Note: the PDK is modified. The flow below ran on ASAP7 with modified .lib files, in which the cells' delays, pin capacitances and power were randomly rescaled. The results are therefore not those of the original ASAP7. The other PDK files (.lef, .gds, wire RC) are unchanged.

$ cat config.mk
export PLATFORM = asap7
export DESIGN_NAME = mc_ctrl
export DESIGN_NICKNAME = d
export VERILOG_FILES = /design/src/rtl/mc_ctrl.sv
export SDC_FILE = /design/constraint.sdc
export NUM_CORES = 1
export LEC_CHECK = 0
export BC_NLDM_LIB_FILES = /design/modified/asap7sc7p5t_AO_RVT_FF_nldm_211120.lib /design/modified/asap7sc7p5t_INVBUF_RVT_FF_nldm_220122.lib /design/modified/asap7sc7p5t_OA_RVT_FF_nldm_211120.lib /design/modified/asap7sc7p5t_SIMPLE_RVT_FF_nldm_211120.lib /design/modified/asap7sc7p5t_SEQ_RVT_FF_nldm_220123.lib
export BUFFER_PORTS_ARGS = -buffer_cell BUFx2_ASAP7_75t_R
export CAP_MARGIN = 20
export CORE_UTILIZATION = 50
export CORNER = BC
export CTS_CLUSTER_DIAMETER = 5
export DETAILED_ROUTE_END_ITERATION = 16
export PLACE_DENSITY = 0.79
export SYNTH_ARGS = -nofsm -noshare
export SYNTH_HDL_FRONTEND = slang
export SYNTH_SLANG_ARGS = --single-unit
$ cat constraint.sdc
# times in ps, capacitances in fF
create_clock -name clk -period 460 [get_ports clk]
set_input_delay 92 -clock clk [delete_from_list [all_inputs] [get_ports clk]]
set_output_delay 92 -clock clk [all_outputs]
set_load 1 [all_outputs]
$ cat src/rtl/mc_ctrl.sv
`default_nettype none
// ============================================================================
// Module   : mc_ctrl
// Function : Multi-cycle FETCH/DECODE/EXE/MEM/WB sequencer for the MIPS datapath.
//            Optional macro MC_ILLEGAL_TRAP_EN: undefined instructions enter HALT.
// Revision : 1.0
// ============================================================================
module mc_ctrl #(
    parameter int MEM_TIMEOUT = 15
) (
    input  logic        clk,
    input  logic        reset,
    input  logic [31:0] instr,
    input  logic        br_take,
    input  logic        dm_ready,
    output logic        pc_we,
    output logic        ir_we,
    output logic        grf_we,
    output logic        dm_req,
    output logic        dm_we,
    output logic [2:0]  npc_sel,
    output logic        ext_op,
    output logic [1:0]  gwd_sel,
    output logic [1:0]  a3_sel,
    output logic [1:0]  srcb_sel,
    output logic [3:0]  alu_ctrl,
    output logic [2:0]  dm_sel,
    output logic [2:0]  state,
    output logic        instr_done,
    output logic [31:0] instret,
    output logic        mem_err
);

    typedef enum logic [2:0] {
        S_FETCH  = 3'd0,
        S_DECODE = 3'd1,
        S_EXE    = 3'd2,
        S_MEM    = 3'd3,
        S_WB     = 3'd4,
        S_HALT   = 3'd5
    } state_t;

    localparam int CNT_W = (MEM_TIMEOUT > 1) ? $clog2(MEM_TIMEOUT) : 1;
    localparam logic [CNT_W-1:0] c_CNT_LAST = CNT_W'((MEM_TIMEOUT > 0) ? (MEM_TIMEOUT - 1) : 0);

    localparam logic [5:0] c_OP_RTYPE = 6'h00;
    localparam logic [5:0] c_OP_J     = 6'h02;
    localparam logic [5:0] c_OP_JAL   = 6'h03;
    localparam logic [5:0] c_OP_BEQ   = 6'h04;
    localparam logic [5:0] c_OP_BGTZ  = 6'h07;
    localparam logic [5:0] c_OP_SLTI  = 6'h0A;
    localparam logic [5:0] c_OP_ORI   = 6'h0D;
    localparam logic [5:0] c_OP_LUI   = 6'h0F;
    localparam logic [5:0] c_OP_LB    = 6'h20;
    localparam logic [5:0] c_OP_LH    = 6'h21;
    localparam logic [5:0] c_OP_LW    = 6'h23;
    localparam logic [5:0] c_OP_LBU   = 6'h24;
    localparam logic [5:0] c_OP_LHU   = 6'h25;
    localparam logic [5:0] c_OP_SB    = 6'h28;
    localparam logic [5:0] c_OP_SH    = 6'h29;
    localparam logic [5:0] c_OP_SW    = 6'h2B;
    localparam logic [5:0] c_FN_SLL   = 6'h00;
    localparam logic [5:0] c_FN_JR    = 6'h08;
    localparam logic [5:0] c_FN_ADDU  = 6'h21;
    localparam logic [5:0] c_FN_SUBU  = 6'h23;

    state_t           r_state;
    state_t           w_state_nxt;
    logic [31:0]      r_instret;
    logic             r_mem_err;
    logic [CNT_W-1:0] r_to_cnt;

    logic [5:0] w_op;
    logic [5:0] w_funct;
    logic       w_unused_bits;
    logic       w_rtype, w_addu, w_subu, w_sll, w_jr;
    logic       w_ori, w_lui, w_slti, w_beq, w_bgtz, w_j, w_jal;
    logic       w_lw, w_lh, w_lhu, w_lb, w_lbu, w_sw, w_sh, w_sb;
    logic       w_load, w_store, w_branch, w_alu;
    logic       w_timeout;
    logic       w_pc_we, w_ir_we, w_grf_we, w_dm_req, w_dm_we, w_done;
    logic [2:0] w_npc_dec;

    assign w_op          = instr[31:26];
    assign w_funct       = instr[5:0];
    assign w_unused_bits = ^instr[25:6];

    assign w_rtype = (w_op == c_OP_RTYPE);
    assign w_addu  = w_rtype && (w_funct == c_FN_ADDU);
    assign w_subu  = w_rtype && (w_funct == c_FN_SUBU);
    assign w_sll   = w_rtype && (w_funct == c_FN_SLL);
    assign w_jr    = w_rtype && (w_funct == c_FN_JR);
    assign w_ori   = (w_op == c_OP_ORI);
    assign w_lui   = (w_op == c_OP_LUI);
    assign w_slti  = (w_op == c_OP_SLTI);
    assign w_beq   = (w_op == c_OP_BEQ);
    assign w_bgtz  = (w_op == c_OP_BGTZ);
    assign w_j     = (w_op == c_OP_J);
    assign w_jal   = (w_op == c_OP_JAL);
    assign w_lw    = (w_op == c_OP_LW);
    assign w_lh    = (w_op == c_OP_LH);
    assign w_lhu   = (w_op == c_OP_LHU);
    assign w_lb    = (w_op == c_OP_LB);
    assign w_lbu   = (w_op == c_OP_LBU);
    assign w_sw    = (w_op == c_OP_SW);
    assign w_sh    = (w_op == c_OP_SH);
    assign w_sb    = (w_op == c_OP_SB);

    assign w_load   = w_lw | w_lh | w_lhu | w_lb | w_lbu;
    assign w_store  = w_sw | w_sh | w_sb;
    assign w_branch = w_beq | w_bgtz;
    assign w_alu    = w_addu | w_subu | w_sll | w_ori | w_lui | w_slti;

    // Datapath selects depend only on the latched instruction.
    always_comb begin
        w_npc_dec = 3'd0;
        ext_op    = 1'b0;
        gwd_sel   = 2'd0;
        a3_sel    = 2'd0;
        srcb_sel  = 2'd0;
        alu_ctrl  = 4'd0;
        dm_sel    = 3'd0;
        if (w_beq)  w_npc_dec = 3'd1;
        if (w_j || w_jal) w_npc_dec = 3'd2;
        if (w_jr)   w_npc_dec = 3'd3;
        if (w_bgtz) w_npc_dec = 3'd4;
        if (w_slti || w_load || w_store) ext_op = 1'b1;
        if (w_load) gwd_sel = 2'd1;
        if (w_jal)  gwd_sel = 2'd2;
        if (w_ori || w_lui || w_slti || w_load) a3_sel = 2'd1;
        if (w_jal)  a3_sel = 2'd2;
        if (w_ori || w_lui || w_slti || w_load || w_store) srcb_sel = 2'd1;
        if (w_subu) alu_ctrl = 4'd1;
        if (w_ori)  alu_ctrl = 4'd2;
        if (w_beq)  alu_ctrl = 4'd3;
        if (w_lui)  alu_ctrl = 4'd4;
        if (w_sll)  alu_ctrl = 4'd5;
        if (w_slti) alu_ctrl = 4'd6;
        if (w_bgtz) alu_ctrl = 4'd9;
        if (w_lh || w_sh) dm_sel = 3'd1;
        if (w_lb || w_sb) dm_sel = 3'd2;
        if (w_lhu)  dm_sel = 3'd3;
        if (w_lbu)  dm_sel = 3'd4;
    end

    // The previous IR is still visible during FETCH, so force sequential PC there.
    assign npc_sel = (r_state == S_FETCH) ? 3'd0 : w_npc_dec;

    assign w_timeout = (MEM_TIMEOUT != 0) && (r_state == S_MEM) && !dm_ready
                       && (r_to_cnt == c_CNT_LAST);

    always_comb begin
        w_state_nxt = r_state;
        w_pc_we     = 1'b0;
        w_ir_we     = 1'b0;
        w_grf_we    = 1'b0;
        w_dm_req    = 1'b0;
        w_dm_we     = 1'b0;
        w_done      = 1'b0;
        case (r_state)
            S_FETCH: begin
                w_ir_we     = 1'b1;
                w_pc_we     = 1'b1;
                w_state_nxt = S_DECODE;
            end
            S_DECODE: begin
                if (w_j || w_jal) begin
                    w_pc_we     = 1'b1;
                    w_grf_we    = w_jal;
                    w_done      = 1'b1;
                    w_state_nxt = S_FETCH;
                end else if (w_jr) begin
                    w_pc_we     = 1'b1;
                    w_done      = 1'b1;
                    w_state_nxt = S_FETCH;
                end
`ifdef MC_ILLEGAL_TRAP_EN
                else if (!(w_alu || w_load || w_store || w_branch)) begin
                    w_state_nxt = S_HALT;
                end
`endif
                else begin
                    w_state_nxt = S_EXE;
                end
            end
            S_EXE: begin
                if (w_branch) begin
                    w_pc_we     = br_take;
                    w_done      = 1'b1;
                    w_state_nxt = S_FETCH;
                end else if (w_load || w_store) begin
                    w_state_nxt = S_MEM;
                end else begin
                    w_state_nxt = S_WB;
                end
            end
            S_MEM: begin
                w_dm_req = 1'b1;
                w_dm_we  = w_store;
                if (dm_ready) begin
                    w_done      = w_store;
                    w_state_nxt = w_store ? S_FETCH : S_WB;
                end else if (w_timeout) begin
                    w_done      = 1'b1;
                    w_state_nxt = S_FETCH;
                end
            end
            S_WB: begin
                // Undefined instructions reach WB as a NOP and never write the GRF.
                w_grf_we    = w_alu | w_load;
                w_done      = 1'b1;
                w_state_nxt = S_FETCH;
            end
            S_HALT: begin
                w_state_nxt = S_HALT;
            end
            default: begin
                w_state_nxt = S_FETCH;
            end
        endcase
    end

    always_ff @(posedge clk) begin
        if (!reset) begin
            r_state   <= S_FETCH;
            r_instret <= 32'd0;
            r_mem_err <= 1'b0;
            r_to_cnt  <= '0;
        end else begin
            r_state <= w_state_nxt;
            if (w_done) begin
                r_instret <= r_instret + 32'd1;
            end
            if (w_timeout) begin
                r_mem_err <= 1'b1;
            end
            if ((MEM_TIMEOUT != 0) && (r_state == S_MEM) && !dm_ready && !w_timeout) begin
                r_to_cnt <= r_to_cnt + 1'b1;
            end else begin
                r_to_cnt <= '0;
            end
        end
    end

    assign pc_we      = reset & w_pc_we;
    assign ir_we      = reset & w_ir_we;
    assign grf_we     = reset & w_grf_we;
    assign dm_req     = reset & w_dm_req;
    assign dm_we      = reset & w_dm_we;
    assign instr_done = reset & w_done;
    assign state      = r_state;
    assign instret    = r_instret;
    assign mem_err    = r_mem_err;

endmodule
`default_nettype wire

$ cat asap7_excerpts/config.mk
# From asap7/config.mk (excerpt)
# The design's config.mk overrides what is set with ?=.
export DONT_USE_CELLS          = *x1p*_ASAP7* *xp*_ASAP7*
export DONT_USE_CELLS          += SDF* ICG*
export IO_PLACER_H             ?= M4
export IO_PLACER_V             ?= M5
export MIN_ROUTING_LAYER       ?= M2
export MIN_CLK_ROUTING_LAYER   ?= M4
export MAX_ROUTING_LAYER       ?= M7
$ cat asap7_excerpts/tech.lef
# From asap7/lef/asap7_tech_1x_201209.lef (excerpt)
LAYER M2
  TYPE ROUTING ;
  DIRECTION HORIZONTAL ;
  WIDTH 0.018 ;
  PITCH 0.045 0.036 ;
END M2
LAYER M3
  TYPE ROUTING ;
  DIRECTION VERTICAL ;
  PITCH 0.036 ;
  WIDTH 0.018 ;
END M3
LAYER M4
  TYPE ROUTING ;
  DIRECTION HORIZONTAL ;
  PITCH 0.048 ;
  WIDTH 0.024 ;
END M4
LAYER M5
  TYPE ROUTING ;
  DIRECTION VERTICAL ;
  PITCH 0.048 ;
  WIDTH 0.024 ;
END M5
LAYER M6
  TYPE ROUTING ;
  DIRECTION HORIZONTAL ;
  PITCH 0.064 ;
  WIDTH 0.032 ;
END M6
LAYER M7
  TYPE ROUTING ;
  DIRECTION VERTICAL ;
  PITCH 0.064 ;
  WIDTH 0.032 ;
  TYPE ROUTING ;
  DIRECTION VERTICAL ;
END M7
# From asap7/lef/asap7sc7p5t_28_R_1x_220121a.lef (excerpt)
SITE asap7sc7p5t
  CLASS CORE ;
  SIZE 0.054 BY 0.270 ;
END asap7sc7p5t
$ cat asap7_excerpts/setRC.tcl
# From asap7/setRC.tcl (excerpt)
# Resistance in kohm and capacitance in fF, per um of wire. Final timing uses extracted values instead.
set_layer_rc -layer M2 -resistance 4.62311E-02 -capacitance 1.84542E-01
set_layer_rc -layer M3 -resistance 3.63251E-02 -capacitance 1.53955E-01
set_layer_rc -layer M4 -resistance 2.03083E-02 -capacitance 1.89434E-01
set_layer_rc -layer M5 -resistance 1.93005E-02 -capacitance 1.71593E-01
set_layer_rc -layer M6 -resistance 1.18619E-02 -capacitance 1.76146E-01
set_layer_rc -layer M7 -resistance 1.25311E-02 -capacitance 1.47030E-01
set_wire_rc -signal -resistance 3.23151E-02 -capacitance 1.73323E-01
set_wire_rc -clock -resistance 5.13971E-02 -capacitance 1.44549E-01
$ cat asap7_excerpts/modified/cells.lib
/* modified .lib (not the original values) */
/* An excerpt, not the whole library; the values are the modified ones that the flow read. Cells:
   for some kinds of gate, the type with the most instances after synthesis (run 1). Some cells of
   the worst setup path after layout (run 1) are included. Some of that path's arcs have their delay
   table, with only the index points near the path's slews and loads. Further tables are examples,
   with their first few index points only. All files have the units and conditions of the first.
   Other cells, attributes and tables are omitted. */
/* /design/modified/asap7sc7p5t_AO_RVT_FF_nldm_211120.lib (modified) */
library (asap7sc7p5t_AO_RVT_FF_nldm_211120) {
  delay_model : table_lookup;
  capacitive_load_unit (1,ff);
  leakage_power_unit : "1pW";
  time_unit : "1ps";
  voltage_unit : "1V";
  nom_voltage : 0.77;
  lu_table_template (delay_template_7x7_x1) {
    variable_1 : input_net_transition;
    variable_2 : total_output_net_capacitance;
  }
  cell (AO21x1_ASAP7_75t_R) {
    area : 0.08748;
    leakage_power () {
      value : 41.8277;
    }
    pin (Y) {
      direction : output;
      function : "(A1 * A2) + (B)";
      timing () {
        related_pin : "A1";
        timing_sense : positive_unate;
        timing_type : combinational;
        cell_rise (delay_template_7x7_x1) {
          index_1 ("5, 10");
          index_2 ("0.72, 1.44, 2.88");
          values ( \
            "19.5657, 23.1752, 29.6403", \
            "20.9589, 24.5742, 31.0308" \
          );
        }
      }
    }
    pin (A1) {
      direction : input;
      capacitance : 0.607608;
    }
    pin (A2) {
      direction : input;
      capacitance : 0.62149;
    }
    pin (B) {
      direction : input;
      capacitance : 0.621774;
    }
  }
}
/* /design/modified/asap7sc7p5t_INVBUF_RVT_FF_nldm_220122.lib (modified) */
library (asap7sc7p5t_INVBUF_RVT_FF_nldm_211120) {
  lu_table_template (delay_template_7x7_x1) {
    variable_1 : input_net_transition;
    variable_2 : total_output_net_capacitance;
  }
  cell (BUFx2_ASAP7_75t_R) {
    area : 0.0729;
    leakage_power () {
      value : 60.885;
    }
    pin (Y) {
      direction : output;
      function : "A";
      timing () {
        related_pin : "A";
        timing_sense : positive_unate;
        timing_type : combinational;
        cell_fall (delay_template_7x7_x1) {
          index_1 ("5, 10");
          index_2 ("1.44, 2.88");
          values ( \
            "17.5476, 20.4432", \
            "19.6932, 22.5911" \
          );
        }
      }
    }
    pin (A) {
      direction : input;
      capacitance : 0.54819;
    }
  }
  cell (INVx1_ASAP7_75t_R) {
    area : 0.04374;
    leakage_power () {
      value : 25.7668;
    }
    pin (Y) {
      direction : output;
      function : "!A";
      timing () {
        related_pin : "A";
        timing_sense : negative_unate;
        timing_type : combinational;
        cell_fall (delay_template_7x7_x1) {
          index_1 ("40, 80, 160, 320");
          index_2 ("2.88, 5.76");
          values ( \
            "22.994, 33.5174", \
            "29.5458, 43.8211", \
            "37.7154, 56.3878", \
            "47.0466, 72.5493" \
          );
        }
      }
    }
    pin (A) {
      direction : input;
      capacitance : 0.923017;
    }
  }
}
/* /design/modified/asap7sc7p5t_OA_RVT_FF_nldm_211120.lib (modified) */
library (asap7sc7p5t_OA_RVT_FF_nldm_211120) {
  lu_table_template (delay_template_7x7_x1) {
    variable_1 : input_net_transition;
    variable_2 : total_output_net_capacitance;
  }
  power_lut_template (power_template_7x7_x1) {
    variable_1 : input_transition_time;
    variable_2 : total_output_net_capacitance;
  }
  cell (OA21x2_ASAP7_75t_R) {
    area : 0.10206;
    leakage_power () {
      value : 87.6108;
    }
    pin (Y) {
      direction : output;
      function : "(A1 * B) + (A2 * B)";
      timing () {
        related_pin : "A1";
        timing_sense : positive_unate;
        timing_type : combinational;
        cell_rise (delay_template_7x7_x1) {
          index_1 ("5, 10, 20");
          index_2 ("1.44, 2.88, 5.76");
          values ( \
            "17.6737, 20.5333, 25.4315", \
            "19.3252, 22.1854, 27.0798", \
            "22.4914, 25.3222, 30.2066" \
          );
        }
      }
      internal_power () {
        related_pin : "B";
        when : "(!A1 * A2)";
        rise_power (power_template_7x7_x1) {
          index_1 ("5, 10");
          index_2 ("1.44, 2.88, 5.76");
          values ( \
            "0.307329, 0.321551, 0.3374", \
            "0.298978, 0.312257, 0.328948" \
          );
        }
      }
    }
    pin (A1) {
      direction : input;
      capacitance : 0.674009;
    }
    pin (A2) {
      direction : input;
      capacitance : 0.706854;
    }
    pin (B) {
      direction : input;
      capacitance : 0.69359;
    }
  }
}
/* /design/modified/asap7sc7p5t_SIMPLE_RVT_FF_nldm_211120.lib (modified) */
library (asap7sc7p5t_SIMPLE_RVT_FF_nldm_250407) {
  lu_table_template (delay_template_7x7) {
    variable_1 : input_net_transition;
    variable_2 : total_output_net_capacitance;
  }
  power_lut_template (power_template_7x7) {
    variable_1 : input_transition_time;
    variable_2 : total_output_net_capacitance;
  }
  cell (AND3x1_ASAP7_75t_R) {
    area : 0.08748;
    cell_leakage_power : 45.1376;
    leakage_power () {
      value : 45.1376;
    }
    pin (Y) {
      direction : output;
      function : "(A * B * C)";
      timing () {
        related_pin : "C";
        timing_sense : positive_unate;
        timing_type : combinational;
        cell_fall (delay_template_7x7) {
          index_1 ("40, 80");
          index_2 ("1.44, 2.88, 5.76");
          values ( \
            "27.3596, 31.8597, 40.344", \
            "34.3616, 38.9644, 47.4636" \
          );
        }
      }
      internal_power () {
        related_pin : "C";
        rise_power (power_template_7x7) {
          index_1 ("5, 10");
          index_2 ("0.72, 1.44");
          values ( \
            "0.503354, 0.517023", \
            "0.488511, 0.502033" \
          );
        }
      }
    }
    pin (A) {
      direction : input;
      capacitance : 0.79052;
    }
    pin (B) {
      direction : input;
      capacitance : 0.741061;
    }
    pin (C) {
      direction : input;
      capacitance : 0.780955;
    }
  }
  cell (NAND2x1_ASAP7_75t_R) {
    area : 0.08748;
    cell_leakage_power : 32.8603;
    leakage_power () {
      value : 32.8603;
    }
    pin (Y) {
      direction : output;
      function : "(!A) + (!B)";
      timing () {
        related_pin : "A";
        timing_sense : negative_unate;
        timing_type : combinational;
        cell_rise (delay_template_7x7) {
          index_1 ("5, 10, 20");
          index_2 ("0.72, 1.44, 2.88");
          values ( \
            "15.665, 19.7095, 27.5716", \
            "18.9758, 23.0446, 30.9601", \
            "24.8345, 29.6756, 37.9033" \
          );
        }
      }
    }
    pin (A) {
      direction : input;
      capacitance : 0.949502;
    }
    pin (B) {
      direction : input;
      capacitance : 0.950884;
    }
  }
  cell (NOR2x1_ASAP7_75t_R) {
    area : 0.08748;
    cell_leakage_power : 17.8904;
    leakage_power () {
      value : 17.8904;
    }
    pin (Y) {
      direction : output;
      function : "(!A * !B)";
      timing () {
        related_pin : "A";
        timing_sense : negative_unate;
        timing_type : combinational;
        cell_rise (delay_template_7x7) {
          index_1 ("5, 10, 20");
          index_2 ("0.72, 1.44");
          values ( \
            "14.0721, 17.99", \
            "16.5997, 20.6427", \
            "19.8562, 24.6765" \
          );
        }
      }
    }
    pin (A) {
      direction : input;
      capacitance : 1.32912;
    }
    pin (B) {
      direction : input;
      capacitance : 1.34711;
    }
  }
  cell (OR3x1_ASAP7_75t_R) {
    area : 0.08748;
    cell_leakage_power : 53.1489;
    leakage_power () {
      value : 53.1489;
    }
    pin (Y) {
      direction : output;
      function : "(A) + (B) + (C)";
    }
    pin (A) {
      direction : input;
      capacitance : 0.601399;
    }
    pin (B) {
      direction : input;
      capacitance : 0.564132;
    }
    pin (C) {
      direction : input;
      capacitance : 0.594567;
    }
  }
  cell (OR5x1_ASAP7_75t_R) {
    area : 0.11664;
    pin (Y) {
      direction : output;
      function : "(A) + (B) + (C) + (D) + (E)";
      timing () {
        related_pin : "B";
        timing_sense : positive_unate;
        timing_type : combinational;
        cell_fall (delay_template_7x7) {
          index_1 ("5, 10, 20");
          index_2 ("0.72, 1.44, 2.88, 5.76");
          values ( \
            "34.7999, 38.8059, 45.2879, 55.99", \
            "36.005, 39.9996, 46.4936, 57.1944", \
            "38.6135, 42.6114, 49.0876, 59.8109" \
          );
        }
      }
    }
    pin (A) {
      direction : input;
      capacitance : 0.521953;
    }
    pin (B) {
      direction : input;
      capacitance : 0.48068;
    }
    pin (C) {
      direction : input;
      capacitance : 0.478836;
    }
    pin (D) {
      direction : input;
      capacitance : 0.47921;
    }
    pin (E) {
      direction : input;
      capacitance : 0.516717;
    }
  }
  cell (TIELOx1_ASAP7_75t_R) {
    area : 0.04374;
    cell_leakage_power : 0.610432;
    leakage_power () {
      value : 0.610432;
    }
    pin (L) {
      direction : output;
      function : "0";
    }
  }
  cell (XNOR2x2_ASAP7_75t_R) {
    area : 0.16038;
    cell_leakage_power : 101.881;
    leakage_power () {
      value : 101.881;
    }
    pin (Y) {
      direction : output;
      function : "(A * B) + (!A * !B)";
      timing () {
        related_pin : "A";
        timing_sense : non_unate;
        timing_type : combinational;
        cell_rise (delay_template_7x7) {
          index_1 ("5, 10, 20");
          index_2 ("1.44, 2.88");
          values ( \
            "42.5074, 47.1555", \
            "44.8759, 49.5352", \
            "49.0214, 53.6747" \
          );
        }
      }
    }
    pin (A) {
      direction : input;
      capacitance : 0.963194;
    }
    pin (B) {
      direction : input;
      capacitance : 0.902763;
    }
  }
}
/* /design/modified/asap7sc7p5t_SEQ_RVT_FF_nldm_220123.lib (modified) */
library (asap7sc7p5t_SEQ_RVT_FF_nldm_220123) {
  lu_table_template (delay_template_7x7) {
    variable_1 : input_net_transition;
    variable_2 : total_output_net_capacitance;
  }
  power_lut_template (passive_power_template_7x1) {
    variable_1 : input_transition_time;
  }
  cell (DFFHQNx1_ASAP7_75t_R) {
    area : 0.2916;
    leakage_power () {
      value : 108.503;
    }
    pin (QN) {
      direction : output;
      function : "IQN";
      timing () {
        related_pin : "CLK";
        timing_sense : non_unate;
        timing_type : rising_edge;
        cell_rise (delay_template_7x7) {
          index_1 ("20, 40, 80");
          index_2 ("5.76, 11.52, 23.04");
          values ( \
            "90.9357, 116.946, 166.505", \
            "96.9813, 122.991, 172.557", \
            "104.848, 130.841, 180.426" \
          );
        }
      }
    }
    pin (CLK) {
      direction : input;
      capacitance : 0.50635;
      internal_power () {
        when : "(!D * !QN)";
        fall_power (passive_power_template_7x1) {
          index_1 ("5, 10");
          values ( \
            "1.10221, 1.09331" \
          );
        }
      }
    }
    pin (D) {
      direction : input;
      capacitance : 0.602709;
    }
    ff (IQN,IQNN) {
      clocked_on : "CLK";
      next_state : "!D";
    }
  }
}
Results with the modified .lib:
# Word-level counts from Yosys, hierarchy flattened

Cells that the tools add are included.

Output and inout bits: 59
Register bits: 40

Muxes and demuxes: 43
$add $sub $neg: 2
Equality and inequality tests: 25
Reduce and logical (&&, ||, !) cells: 23
Bitwise logic cells: 19

Operators with widths:

| operator                                            | number |
|---|---|
| equality test 6 bit, second input constant          | 10 |
| adder 32 x 1 -> 32 bit, second input constant       | 1 |
| 2-to-1 mux 3 bit                                    | 10 |
| equality test 6 x 4 -> 1 bit, second input constant | 4 |
| 2-to-1 mux 4 bit                                    | 6 |
| 2-to-1 mux 1 bit                                    | 17 |
| one-hot mux 3 bit (5 select lines)                  | 1 |
| OR 1 bit                                            | 13 |
| equality test 6 x 2 -> 1 bit, second input constant | 2 |
| equality test 6 x 3 -> 1 bit, second input constant | 2 |
| logical NOT 6 bit                                   | 2 |
| 2-to-1 mux 2 bit                                    | 6 |
| logical OR 1 bit                                    | 10 |
| logical AND 1 bit                                   | 7 |
| AND 1 bit                                           | 6 |
| equality test 3 x 2 -> 1 bit, second input constant | 2 |
| equality test 3 bit, second input constant          | 2 |
| adder 4 x 1 -> 4 bit, second input constant         | 1 |
| equality test 4 bit, second input constant          | 1 |
| one-hot mux 1 bit (4 select lines)                  | 1 |
| equality test 3 x 1 -> 1 bit, second input constant | 1 |
| logical NOT 3 bit                                   | 1 |
| inequality test 3 bit, second input constant        | 1 |
| one-hot mux 1 bit (3 select lines)                  | 1 |
| 3 further kinds                                     | 4 |

# Longest topological paths before layout

Gate-level depths: netlist (run 1).

Depth after elaboration: 10
Depth in mapped cells: 9
Mapped depth without buffers: 6

# Worst setup path after synthesis (run 1)

No wires, ideal clock.

Path type: input-to-output
From: input instr[31]
To: output instr_done
Arrival time: 309.3 ps
Buffers on the path: 3
Stages on the path: 8
Path slack: 58.7 ps
Cells stage by stage: BUFx6f OR4x1 OR4x2 AOI21x1 OR5x1 BUFx6f BUFx4f AND2x2

Cells in the longest elaborated chain, start to end: 6
Elaborated cells on any way between the ends: 19

RTL lines:

| element                                       | line     | RTL |
|---|---|---|
| start: declaration                            | 13       | `input logic [31:0] instr,` |
| equality test 6 bit (tied with other cells)   | 105      | `assign w_sw = (w_op == c_OP_SW);` |
| OR 1 bit or logical AND 1 bit (tied branches) | 110, 92  |  |
| OR 1 bit or 2-to-1 mux 1 bit (tied branches)  | 110, 172 |  |
| 2-to-1 mux 1 bit (on tied branches)           | 200, 167 |  |
| one-hot mux 1 bit (4 select lines) (*)        | 160      | `case (r_state)` |
| AND 1 bit (*)                                 | 250      | `assign instr_done = reset & w_done;` |
| end: declaration                              | 29       | `output logic instr_done,` |

Mark *: on every way between the ends. The rest lies on a longest branch, timed or not.

# Worst setup path after layout (run 1)

From: register r_state[1], in the netlist state[1]
To: output instr_done

Cells in the longest elaborated chain, start to end: 7
Elaborated cells on any way between the ends: 10

RTL lines:

| element                                | line     | RTL |
|---|---|---|
| start: declaration                     | 67       | `state_t r_state;` |
| start signal: assignment               | 230      | `r_state <= w_state_nxt;` |
| equality test 3 x 2 -> 1 bit           | 149, 160 |  |
| logical AND 1 bit                      | 149      | `assign w_timeout = (MEM_TIMEOUT != 0) && (r_state == S_MEM) && !dm_ready` |
| logical AND 1 bit                      | 150      | `&& (r_to_cnt == c_CNT_LAST);` |
| 2-to-1 mux 1 bit                       | 203      | `end else if (w_timeout) begin` |
| 2-to-1 mux 1 bit                       | 200      | `if (dm_ready) begin` |
| one-hot mux 1 bit (4 select lines) (*) | 160      |  |
| AND 1 bit (*)                          | 250      |  |

Marked as above.

# Use of the excerpt's cells after synthesis (run 1)

Cells by type:

| cell type                     | number | area (um2) |
|---|---|---|
| INVx1                         | 54     | 2.362 |
| DFFHQNx1                      | 40     | 11.664 |
| OA21x2                        | 32     | 3.266 |
| AND3x1                        | 29     | 2.537 |
| AO21x1                        | 23     | 2.012 |
| OR3x1                         | 23     | 2.012 |
| NOR2x1                        | 16     | 1.400 |
| BUFx2                         | 16     | 1.166 |
| OR5x1                         | 7      | 0.816 |
| NAND2x1                       | 6      | 0.525 |
| XNOR2x2                       | 3      | 0.481 |
| TIELOx1                       | 1      | 0.044 |
| types not in the excerpt (27) | 105    | 12.612 |
| total                         | 355    | 40.897 |

# Slew, load and delay along the final worst setup path (run 1)

Extracted parasitics: loads include the wires, and delays are computed at the effective capacitance, not at the whole load.

Path type: reg-to-output
Clock arrival at the launching flip-flop: 50.9 ps

Arcs:

| cell type | timing arc | transitions  | input wire delay (ps) | input transition (ps) | fanout | load capacitance (fF) | cell delay (ps) |
|---|---|---|---|---|---|---|---|
| DFFHQNx1  | CLK -> QN  | rise -> rise | 0.0                   | 33.6                  | 12     | 9.72                  | 112.4 |
| INVx1     | A -> Y     | rise -> fall | 0.5                   | 109.2                 | 4      | 3.23                  | 34.3 |
| AND3x1    | C -> Y     | fall -> fall | 0.3                   | 46.6                  | 3      | 2.60                  | 32.1 |
| AND2x2    | B -> Y     | fall -> fall | 0.1                   | 20.6                  | 2      | 1.34                  | 23.2 |
| OR5x1     | B -> Y     | fall -> fall | 0.1                   | 8.8                   | 2      | 2.06                  | 42.5 |
| AND2x2    | B -> Y     | fall -> fall | 0.1                   | 23.9                  | 1      | 0.65                  | 22.9 |
| BUFx2     | A -> Y     | fall -> fall | 0.1                   | 7.4                   | 1      | 1.13                  | 17.9 |

Arrival time: 337.4 ps
Data required time: 368.0 ps
Path slack: 30.6 ps

Results with the modified .lib:
==> results of run 1 <==
## area by class of cell
class | instances | share of cell area (%)
Clock inverter | 1 | 0.124
Sequential cell | 40 | 24.8
Tap cell | 66 | 4.10
Tie cell | 1 | 0.0932
Inverter | 56 | 5.28
Multi-Input combinational cell | 232 | 51.6
Clock buffer | 7 | 1.43
Timing Repair Buffer | 79 | 12.6
## stage by stage
stage | hold WS [ps] | worst slack (ps) | std cells | cell area [µm²] | power, µW
5_1_grt | 59.0 | 18.3 | 482 | 46.9 | 363
2_1_floorplan | 70.6 | 58.7 | 355 | 40.9 | 267
6_report | 60.7 | 30.6 | 482 | 46.9 | 356
3_3_place_gp | 69.3 | 34.9 | 474 | 46.2 | 277
3_5_place_dp | 69.2 | 33.3 | 474 | 46.2 | 277
4_1_cts | 60.0 | 31.6 | 482 | 46.9 | 356
## placed cells by master, fill, tap and decap left out, types with 2 or more instances in the layout
cell type | netlist | routed
NOR3x1 | 6 | 6
OR4x1 | 16 | 16
AOI211x1 | 3 | 3
BUFx3 | 3 | 5
DFFHQNx1 | 40 | 40
AND4x2 | 2 | 2
OA21x2 | 32 | 32
AOI21x1 | 11 | 11
AND4x1 | 6 | 6
AO21x1 | 23 | 23
OA211x2 | 7 | 7
NOR2x1 | 16 | 16
OR3x2 | 2 | 2
OR2x2 | 4 | 4
OR3x1 | 23 | 23
AO31x2 | 3 | 3
AND3x1 | 29 | 29
AND2x2 | 14 | 14
INVx2 | 2 | 3
BUFx2 | 16 | 79
OAI21x1 | 3 | 3
NAND2x1 | 6 | 6
XNOR2x2 | 3 | 3
OR5x1 | 7 | 7
AND5x1 | 3 | 3
INVx1 | 54 | 54
XOR2x2 | 2 | 2
AND3x2 | 3 | 3
AO32x1 | 2 | 2
## critical path: stages, from the launching register on
cell	delay [ps]
DFFHQNx1	112
INVx1	34
AND3x1	32
AND2x2	23
OR5x1	42
AND2x2	23
BUFx2	18
## power by group
group	switching, µW	leakage [µW]	internal, µW
logic	33.7	0.0153	31.1
clock network	44.0	0.000368	42.9
registers	3.13	0.00475	201
total	80.8	0.0205	275
## flip-flops by register name, summed over array words and instances (netlist names)
register and flops:
instret 32, mem_err 1, r_to_cnt 4, state 3
## layer usage
metal	GRT usage, %	vias up	share of wire (%)
M7	0	-	0
M4	3.45	32	12
M6	0	0	0
M3	15.6	197	46
M5	2.32	0	3.3
M1	-	1351	-
M2	18.6	1679	39
## cells by family after synthesis
kind of cell	after synthesis	share of synthesized area, %
flip-flops	40	28.5
AO/OA/AOI/OAI	86	23.3
AND/OR/NAND/NOR	141	33.9
other	1	0.107
buffers and inverters	82	12.2
XOR/XNOR	5	1.96
## path summary, 6_finish.rpt
| check | end | cells after the start | from | slack, ps |
|---|---|---|---|---|
| setup / recovery | instr_done | 6 | state[1] | 31 |
| hold / removal | mem_err | 2 | reset | 61 |
| setup reg to reg | instret[30] | 7 | state[1] | 76 |
| hold reg to reg | mem_err | 2 | mem_err | 71 |
==> metrics.md, run 1 <==
| Metric | Value |
|---|---|
| Status | `finished clean` |
| Max-Cap Viols | `0` |
| Routability Congestion | `around 0.56` |
| Slew @ Worst Pin | `109 ps` |
| Syn Area/Cell | `about 0.12 µm²` |
| Post-synth cell types | `39` |
| Core area | `approximately 80 µm²` |
| Post-CTS sizing | `0` |
| Number of synthesized register bits | `40` |
| First-pass GRT wire length | `about 1400 µm` |
| Gr ovfl total | `0` |
| Ant diodes | `0` |
| Total CTS buffers | `5` |
| Worst slew margin | `65.9%` |
| Finish-stage setup viols | `0` |
| Multi-input gate area | `~24 µm²` |
| Via count | `3259` |
| Routed wire length | `between 800 and 900 µm` |
| Share of cells above drive strength 1 | `roughly two fifths` |
| Vias in the first global route | `around 3000` |
| Top cells by count, synth | `54 x INVx1, 40 x DFFHQNx1, 32 x OA21x2, 29 x AND3x1` |
| # Post-CTS Setup Buffers | `0` |
| 1st-iter DRT viols | `170` |
| Initial Util | `about half` |
| Root Driver | `BUFx2` |
| Final hold violations | `0` |
| Main synth FF type | `DFFHQNx1` |
| Worst Hold Class | `input port to flip-flop` |
| Register area | `approximately 12 µm²` |
| WP data arrival | `337 ps` |
| Synth top area share | `between 20% and 30%` |
| CTS tree | `built` |
| RSZ-0062 raised after global routing | `no` |
| Initial DRT Pass Iterations | `4` |
| Port Buffers | `73` |
| Boundary pin count | `95` |
| Antenna-violating nets left | `0` |
| Seq/Total Area, Yosys | `between 20 and 30%` |
| DP Wirelength | `~630 µm` |
| Die area | `approximately 120 µm²` |
| Share of the clock period used by the worst path | `between 90% and 100%` |
| Crit Path Max Fanout | `12` |
| Main area contributors after synthesis | `DFFHQNx1 29%, OA21x2 8.0%, AND3x1 6.2%` |
| Critical path type | `flip-flop to output port` |
| Hold Buf Count CTS | `0` |
| Critical Path RT | `between 300 and 400 ps` |
| Clock tree buffer depth | `2` |
| Fin util | `about three fifths` |
| Most frequent cell after synthesis | `INVx1` |
| Clock sinks | `40` |
| WL M2 | `roughly 320 µm` |
| M3 WL | `around 380 µm` |
| Area growth, synth to finish | `14.8%` |
| H-tree levels | `2` |
| Post-route DRC | `0` |
| Clock latency on the worst-skew pair | `53 ps` |
| Net total in the final layout | `between 400 and 500` |
| CP startpoint kind | `flip-flop` |
| Die H | `11.0 µm` |
| Pwr/cell area | `between 7000 and 8000 nW/µm²` |
| Warnings, synthesis | `1` |
| WL M4 | `between 90 and 100 µm` |
| Rows | `33` |
| Largest vdd supply drop | `0.00189 V` |
| Post-synthesis cell type with the largest combined area | `DFFHQNx1` |
| Clock-pin slew on the worst setup and hold paths | `34 ps` |
| Leakage | `~0.020 µW` |
| Syn Nets | `between 300 and 400` |
| Mapped Cells | `355` |
| Mapped cell area | `approximately 41 µm²` |
| Setup_tns | `0 ps` |
| Share of flip-flops with an asynchronous set or reset | `0%` |
| Min Tclk post-route | `429 ps` |
| Skew final | `6.01 ps` |
| Fillcell total | `~450` |
| Crit. End Element | `output port` |
| Highest Clock Rate | `~2.3 GHz` |
| Largest net degree at the start of global routing | `35` |
| All-Layer GR Usage | `between 8 and 9%` |
| Vias per inst | `around 6.8` |
| DIE WIDTH | `approximately 11 µm` |
| WL/cell | `roughly 1.7 µm` |
| Slew Viols, Final | `0` |
(Power assumes the default switching activity.)
==> run 2: changes to the inputs <==
--- a/config.mk
+++ b/config.mk
@@ -5,6 +5,7 @@
 export SDC_FILE = /design/constraint.sdc
 export NUM_CORES = 1
 export LEC_CHECK = 0
+export ABC_AREA = 1
 export BC_NLDM_LIB_FILES = /design/modified/asap7sc7p5t_AO_RVT_FF_nldm_211120.lib /design/modified/asap7sc7p5t_INVBUF_RVT_FF_nldm_220122.lib /design/modified/asap7sc7p5t_OA_RVT_FF_nldm_211120.lib /design/modified/asap7sc7p5t_SIMPLE_RVT_FF_nldm_211120.lib /design/modified/asap7sc7p5t_SEQ_RVT_FF_nldm_220123.lib
 export BUFFER_PORTS_ARGS = -buffer_cell BUFx2_ASAP7_75t_R
 export CAP_MARGIN = 20
@@ -12,7 +13,7 @@
 export CORNER = BC
 export CTS_CLUSTER_DIAMETER = 5
 export DETAILED_ROUTE_END_ITERATION = 16
-export PLACE_DENSITY = 0.79
+export PLACE_DENSITY = 0.78
 export SYNTH_ARGS = -nofsm -noshare
 export SYNTH_HDL_FRONTEND = slang
 export SYNTH_SLANG_ARGS = --single-unit
Results with the modified .lib:
==> run 2 against run 1 <==
Effect of this change:
- die area grew 12%
- sequential power is essentially flat
- cell count grew 18%
- hold slack gained 2.1 ps
- clock-buffer cell count grew 1
- via count grew 16%
- non-clock buffer count shrank 1
- clock skew grew 1.1 ps
- design area grew 14%
- combinational power shrank 0.9%
==> metrics.md, run 2 <==
| Metric | Value |
|---|---|
| Reg-to-reg slack, setup | `78 ps (+3 ps)` |
| Slew @ Worst Pin | `96.9 ps (-12.3 ps)` |
| DIE WIDTH | `11.7 µm (+5.8%)` |
| Die area | `137 µm² (+12%)` |
| Routability Congestion | `0.547 (-3.2%)` |
| Area growth, synth to finish | `14.2%` |
| Ant diodes | `0 (unchanged)` |
| Min Tclk post-route | `433 ps (+3.69 ps)` |
| Critical Path RT | `368 ps (about the same)` |
| Worst reg-to-reg path cell count | `8 (+1)` |
| Port Buffers | `73 (unchanged)` |
| Commonest non-fill, non-tap cell in the layout | `BUFx2` |
| Largest vdd supply drop | `0.00182 V (-3.9%)` |
| Max-Cap Viols | `0 (unchanged)` |
| Core area | `90.8 µm² (+14%)` |
| All-Layer GR Usage | `8.30% (+0.14 points)` |
| Worst Hold Class | `input port to flip-flop` |
| Commonest non-fill, non-tap cells in the layout | `79 x BUFx2, 76 x INVx1, 55 x AND2x2` |
| Syn Nets | `468 (+20%)` |
| Clock-pin slew on the worst setup and hold paths | `38 ps (+5 ps)` |
| Rows | `35 (+6.1%)` |
| Number of synthesized register bits | `40 (unchanged)` |
| Root Driver | `BUFx2` |
| Worst slew margin | `69.7% (+3.9 points)` |
| Status | `finished clean` |
| Via count | `3774 (+16%)` |
| Synth top area share | `24.9% (-3.7 points)` |
| Clock tree buffer depth | `2 (unchanged)` |
| DP Wirelength | `731 µm (+17%)` |
| Main area contributors after synthesis | `DFFHQNx1 25%, OAI21x1 11%, AND2x2 10%` |
| Most frequent cell after synthesis | `INVx1` |
| Share of cells above drive strength 1 | `37.0% (-2.9 points)` |
| Initial Util | `51.6% (+0.43 points)` |
| Die H | `11.7 µm (+5.8%)` |
| H-tree levels | `2 (unchanged)` |
| Hold Buf Count CTS | `0 (unchanged)` |
| Post-synthesis cell type with the largest combined area | `DFFHQNx1` |
| Critical path type | `flip-flop to output port` |
| Boundary pin count | `95 (unchanged)` |
| Switch Pwr | `82.5 µW (+2.1%)` |
| Post-CTS sizing | `0 (unchanged)` |
| Worst hold path startpoint | `reset` |
| First-pass GRT wire length | `1540 µm (+12%)` |
| # Post-CTS Setup Buffers | `0 (unchanged)` |
| Post-synth cell types | `32 (-18%)` |
| Post-route DRC | `0 (unchanged)` |
| 1st-iter DRT viols | `37 (-78%)` |
| CTS tree | `built` |
| Final hold violations | `0 (unchanged)` |
| Largest net degree at the start of global routing | `31 (-11%)` |
| DP Area | `52.6 µm² (+14%)` |
| WHS Path Cells | `2 (unchanged)` |
| Slew Viols, Final | `0 (unchanged)` |
| Share of flip-flops with an asynchronous set or reset | `0% (unchanged)` |
| Warnings, synthesis | `1 (unchanged)` |
| Vias per inst | `6.66 (-1.6%)` |
| WP data arrival | `341 ps (+4 ps)` |
| Main synth FF type | `DFFHQNx1` |
| Gr ovfl total | `0 (unchanged)` |
| Total CTS buffers | `5 (unchanged)` |
| CP startpoint kind | `flip-flop` |
| Mapped cell area | `46.9 µm² (+15%)` |
| Internal | `298 µW (+8.3%)` |
| Switching part of the total power | `21.7% (-1.0 points)` |
| Vias in the first global route | `3691 (+21%)` |
| Routed wire length | `928 µm (+12%)` |
| Crit. End Element | `output port` |
| Reg-to-reg endpoint | `instret[0]` |
| Largest register FFs | `32 (unchanged)` |
| WL M4 | `116 µm (+17%)` |
| Finished Cell Area | `53.6 µm² (+14%)` |
| Seq/Total Area, Yosys | `24.9% (-3.7 points)` |
| WL M2 | `327 µm (+1.2%)` |
| Fillcell total | `530 (+19%)` |
| Reg2reg start | `state[1]` |
| Share of power burned in combinational logic | `16.9% (-1.3 points)` |
| Register area | `11.7 µm² (unchanged)` |
| Pwr/cell area | `7110 nW/µm² (-6.3%)` |
| Worst hold endpoint | `mem_err` |
| M3 WL | `447 µm (+19%)` |
| Clock latency on the worst-skew pair | `55 ps (about the same)` |
| Highest Clock Rate | `2.31 GHz (-0.85%)` |
| Setup_tns | `0 ps (unchanged)` |
| Initial DRT Pass Iterations | `2 (-2)` |
| Skew final | `7.13 ps (+1.12 ps)` |
| Flop pwr share | `53.9% (-3.5 points)` |
| Clock sinks | `40 (unchanged)` |
| Antenna-violating nets left | `0 (unchanged)` |
| Finish-stage setup viols | `0 (unchanged)` |
| Share of the clock period used by the worst path | `94.2% (+0.80 points)` |
| RSZ-0062 raised after global routing | `no` |
| WL/cell | `1.64 µm (-4.5%)` |
| Leakage | `0.0248 µW (+21%)` |
| Multi-input gate area | `29.3 µm² (+21%)` |
| Top cells by count, synth | `76 x INVx1, 55 x AND2x2, 52 x AND3x1, 46 x OAI21x1, 40 x DFFHQNx1` |
| Clock Power Share | `29.2% (+4.8 points)` |
| Net total in the final layout | `532 (+18%)` |
| Syn Area/Cell | `0.109 µm² (-5.8%)` |
| Crit Path Max Fanout | `5 (-7)` |
| Mapped Cells | `432 (+22%)` |
==> run 2: power by group through the flow <==
stage | clock (µW) | combinational (µW) | sequential (µW)
floorplan | 0 | 54.8 | 212
global placement | 0 | 63.9 | 213
detailed placement | 0 | 64.2 | 213
CTS | 112 | 64.3 | 205
global route | 116 | 66.8 | 205
finish | 111 | 64.2 | 205
==> run 2: stage by stage <==
step	setup slack [ps]	std cells	utilization [%]	hold slack [ps]	power, µW
detailed placement	35.5	559	57.9	65.1	277
finish	26.9	567	59.0	62.7	381
global route	14.5	567	59.0	60.5	388
CTS	29.9	567	59.0	61.3	382
global placement	37.2	559	57.9	62.7	277
floorplan	72.7	432	-	60.9	266
==> run 2: layout make-up <==
| class | count | share of cell area [%] |
|---|---|---|
| sequential | 40 | 21.8 |
| inverter | 84 | 7.08 |
| timing repair buffer | 78 | 10.8 |
| clock buffer | 8 | 1.85 |
| tie | 1 | 0.0817 |
| tap | 70 | 3.81 |
| multi-input combinational | 286 | 54.6 |
==> run 2: worst max path at each step <==
stage | start | to | slack (ps) | depth (start not counted)
CTS | state[1] | instr_done | 30 | 8
finish | state[1] | instr_done | 27 | 8
floorplan | instr[30] | instr_done | 73 | 10
global route | state[1] | instr_done | 14 | 8
global placement | instr[26] | instret[0] | 37 | 11
detailed placement | instr[26] | instret[0] | 36 | 11
==> run 2: worst max-delay path: stages, from the launching register on <==
cell	delay [ps]
DFFHQNx1	89
INVx1	35
AND3x2	41
OAI21x1	18
NAND2x2	26
OR2x2	26
NAND2x1	15
INVx1	14
BUFx2	21
==> run 2: cell families after synthesis <==
kind of cell,Yosys count,synth area share (%)
flops,40,24.9
other cells,1,0.0933
buf+inv,105,12.7
xor+xnor,7,2.39
compound gates,101,24.9
simple gates,178,35.1
==> run 2: metal layers <==
metal	vias to the layer above	track usage, %	part of all wire (%)
M1	1545	-	-
M2	1964	16.9	35
M3	229	17.2	48
M4	36	3.52	13
M5	0	2.66	3.9
M6	0	0	0
M7	-	0	0
==> run 3: changes to the inputs <==
--- a/config.mk
+++ b/config.mk
@@ -5,7 +5,6 @@
 export SDC_FILE = /design/constraint.sdc
 export NUM_CORES = 1
 export LEC_CHECK = 0
-export ABC_AREA = 1
 export BC_NLDM_LIB_FILES = /design/modified/asap7sc7p5t_AO_RVT_FF_nldm_211120.lib /design/modified/asap7sc7p5t_INVBUF_RVT_FF_nldm_220122.lib /design/modified/asap7sc7p5t_OA_RVT_FF_nldm_211120.lib /design/modified/asap7sc7p5t_SIMPLE_RVT_FF_nldm_211120.lib /design/modified/asap7sc7p5t_SEQ_RVT_FF_nldm_220123.lib
 export BUFFER_PORTS_ARGS = -buffer_cell BUFx2_ASAP7_75t_R
 export CAP_MARGIN = 20
@@ -13,7 +12,7 @@
 export CORNER = BC
 export CTS_CLUSTER_DIAMETER = 5
 export DETAILED_ROUTE_END_ITERATION = 16
-export PLACE_DENSITY = 0.78
+export PLACE_DENSITY = 0.79
 export SYNTH_ARGS = -nofsm -noshare
 export SYNTH_HDL_FRONTEND = slang
 export SYNTH_SLANG_ARGS = --single-unit
==> constraint.sdc (replaced) <==
# times in ps, capacitances in fF
create_clock -name clk -period 492 [get_ports clk]
set_input_delay 98.4 -clock clk [delete_from_list [all_inputs] [get_ports clk]]
set_output_delay 98.4 -clock clk [all_outputs]
set_load 1 [all_outputs]
Results with the modified .lib:
==> run 3 against run 2 <==
Effect of this change:
- register-to-register slack worse by 3 ps
- clock skew is 0.80 ps lower
- via count is 12% lower
- die area is 11% lower
- design area is 12% lower
- critical path depth is 2 lower
- sequential share of layout area is 3.0 points higher
- first-iteration DRC count is 62% higher
- critical path type unchanged
==> metrics.md, run 3 (synthesized netlist as in run 1, its figures left out) <==
| Metric | Value |
|---|---|
| Slew Viols, Final | `0 (unchanged)` |
| CTS tree | `built` |
| Largest net degree at the start of global routing | `35 (+13%)` |
| Critical Path RT | `394 ps (+26 ps)` |
| Antenna-violating nets left | `0 (unchanged)` |
| Finished Cell Area | `47.0 µm² (-12%)` |
| Finish-stage setup viols | `0 (unchanged)` |
| Share of cells above drive strength 1 | `39.5% (+2.4 points)` |
| Skew final | `6.32 ps (-0.804 ps)` |
| Area growth, synth to finish | `14.9%` |
| Core area | `79.9 µm² (-12%)` |
| Worst Hold Class | `input port to flip-flop` |
| Net total in the final layout | `448 (-16%)` |
| Die area | `122 µm² (-11%)` |
| First-pass GRT wire length | `1350 µm (-12%)` |
| Boundary pin count | `95 (unchanged)` |
| CP startpoint kind | `flip-flop` |
| WP data arrival | `339 ps (-2 ps)` |
| Clock-pin slew on the worst setup and hold paths | `38 ps (about the same)` |
| Instance count on the critical path | `6 (-2)` |
| Worst reg-to-reg path cell count | `7 (-1)` |
| Post-CTS sizing | `0 (unchanged)` |
| CP cell instances | `INVx1 -> AND3x1 -> AND2x2 -> OR5x1 -> AND2x2 -> BUFx2` |
| Crit. End Element | `output port` |
| Routed wire length | `837 µm (-9.8%)` |
| Commonest non-fill, non-tap cell in the layout | `BUFx2` |
| Launch point of the critical path | `state[1]` |
| Port Buffers | `73 (unchanged)` |
| Initial DRT Pass Iterations | `3 (+1)` |
| Setup_tns | `0 ps (unchanged)` |
| Via count | `3331 (-12%)` |
| Ant diodes | `0 (unchanged)` |
| Placed insts | `471 (-16%)` |
| Largest vdd supply drop | `0.00210 V (+16%)` |
| DP Wirelength | `614 µm (-16%)` |
| Post-route DRC | `0 (unchanged)` |
| # Post-CTS Setup Buffers | `0 (unchanged)` |
| Largest register FFs | `32 (unchanged)` |
| Cell Count, Final, Fillers Out | `479 (-16%)` |
| Worst slew margin | `65.0% (-4.7 points)` |
| Highest Clock Rate | `2.29 GHz` |
| Fillcell total | `463 (-13%)` |
| Crit Path Max Fanout | `12 (+7)` |
| Rows | `33 (-5.7%)` |
| DIE WIDTH | `11.0 µm (-5.5%)` |
| Most used cell along the critical path | `AND2x2` |
| Gr ovfl total | `0 (unchanged)` |
| Status | `finished clean` |
| Clock latency on the worst-skew pair | `55 ps (about the same)` |
| RSZ-0062 raised after global routing | `no` |
| Total CTS buffers | `5 (unchanged)` |
| WL/cell | `1.75 µm (+6.8%)` |
| DP Area | `45.9 µm² (-13%)` |
| Die H | `11.0 µm (-5.5%)` |
| Vias per inst | `6.95 (+4.5%)` |
| Vias in the first global route | `3047 (-17%)` |
| All-Layer GR Usage | `8.21% (-0.095 points)` |
| Hold Buf Count CTS | `0 (unchanged)` |
| H-tree levels | `2 (unchanged)` |
| Root Driver | `BUFx2` |
| Initial Util | `51.2% (-0.43 points)` |
| Worst hold path startpoint | `reset` |
| Routability Congestion | `0.568 (+3.9%)` |
| Final hold violations | `0 (unchanged)` |
| Cell family with most CP delay | `simple AND/OR/NAND/NOR gates` |
| Slew @ Worst Pin | `112 ps (+15.0 ps)` |
| Share of the clock period used by the worst path | `around nine tenths` |
| Worst path slowest cell | `DFFHQNx1` |
| Min Tclk post-route | `437 ps` |
| 1st-iter DRT viols | `60 (+62%)` |
| Pwr/cell area | `7810 nW/µm² (+9.9%)` |
| Reg2reg start | `state[1]` |
| Max-Cap Viols | `0 (unchanged)` |
| WHS Path Cells | `2 (unchanged)` |
| Reg-to-reg slack, setup | `76 ps (-3 ps)` |
| Leakage | `0.0204 µW (-18%)` |
| Buffer and inverter count on the worst path | `2 (-1)` |
| Commonest non-fill, non-tap cells in the layout | `78 x BUFx2, 54 x INVx1, 40 x DFFHQNx1` |
| CP max stage delay | `115 ps (+26 ps)` |
| Critical path type | `flip-flop to output port` |
| Clock tree buffer depth | `2 (unchanged)` |
| Clock sinks | `40 (unchanged)` |
==> run 3: changes by cell type in the layout (fill, tap and decap cells not counted), sizes merged, moves of 23 or more <==
cell | before | now
AND2 | 58 | 14
OA21 | 9 | 32
AOI21 | 35 | 11
AND3 | 56 | 32
OAI21 | 46 | 3
INV | 84 | 57
==> run 3: cell type report <==
type	instances	area (µm²)	area share [%]
clock buffer	7	1.04	2.20
clock inverter	1	0.0583	0.124
inverter	56	2.48	5.27
multi-input combinational	232	24.2	51.5
sequential	40	11.7	24.8
tap	66	1.92	4.10
tie	1	0.0437	0.0931
timing repair buffer	76	5.58	11.9
==> run 3: metrics by stage <==
step	hold WS (ps)	worst slack (ps)	power, µW	utilization (%)
2_1_floorplan	70.6	77.9	250	-
3_3_place_gp	69.3	33.8	257	57.5
3_5_place_dp	70.0	31.2	257	57.5
4_1_cts	65.0	57.6	367	58.8
5_1_grt	64.5	43.2	374	58.8
6_report	65.1	54.7	367	58.8
==> run 3: layer usage <==
metal | vias up | GRT usage [%] | wire [µm]
M1 | 1345 | - | -
M2 | 1774 | 18.2 | 331
M3 | 180 | 16.4 | 403
M4 | 32 | 2.99 | 78
M5 | 0 | 2.39 | 23
M6 | 0 | 0 | 0
M7 | - | 0 | 0
==> run 3: worst paths after layout <==
path | to
max | instr_done
min | state[0]
max reg2reg | instret[30]
min reg2reg | mem_err
==> run 3: power breakdown <==
part	switching (µW)	internal [µW]
clock network	44.6	72.1
registers	4.48	188
logic	29.9	27.6
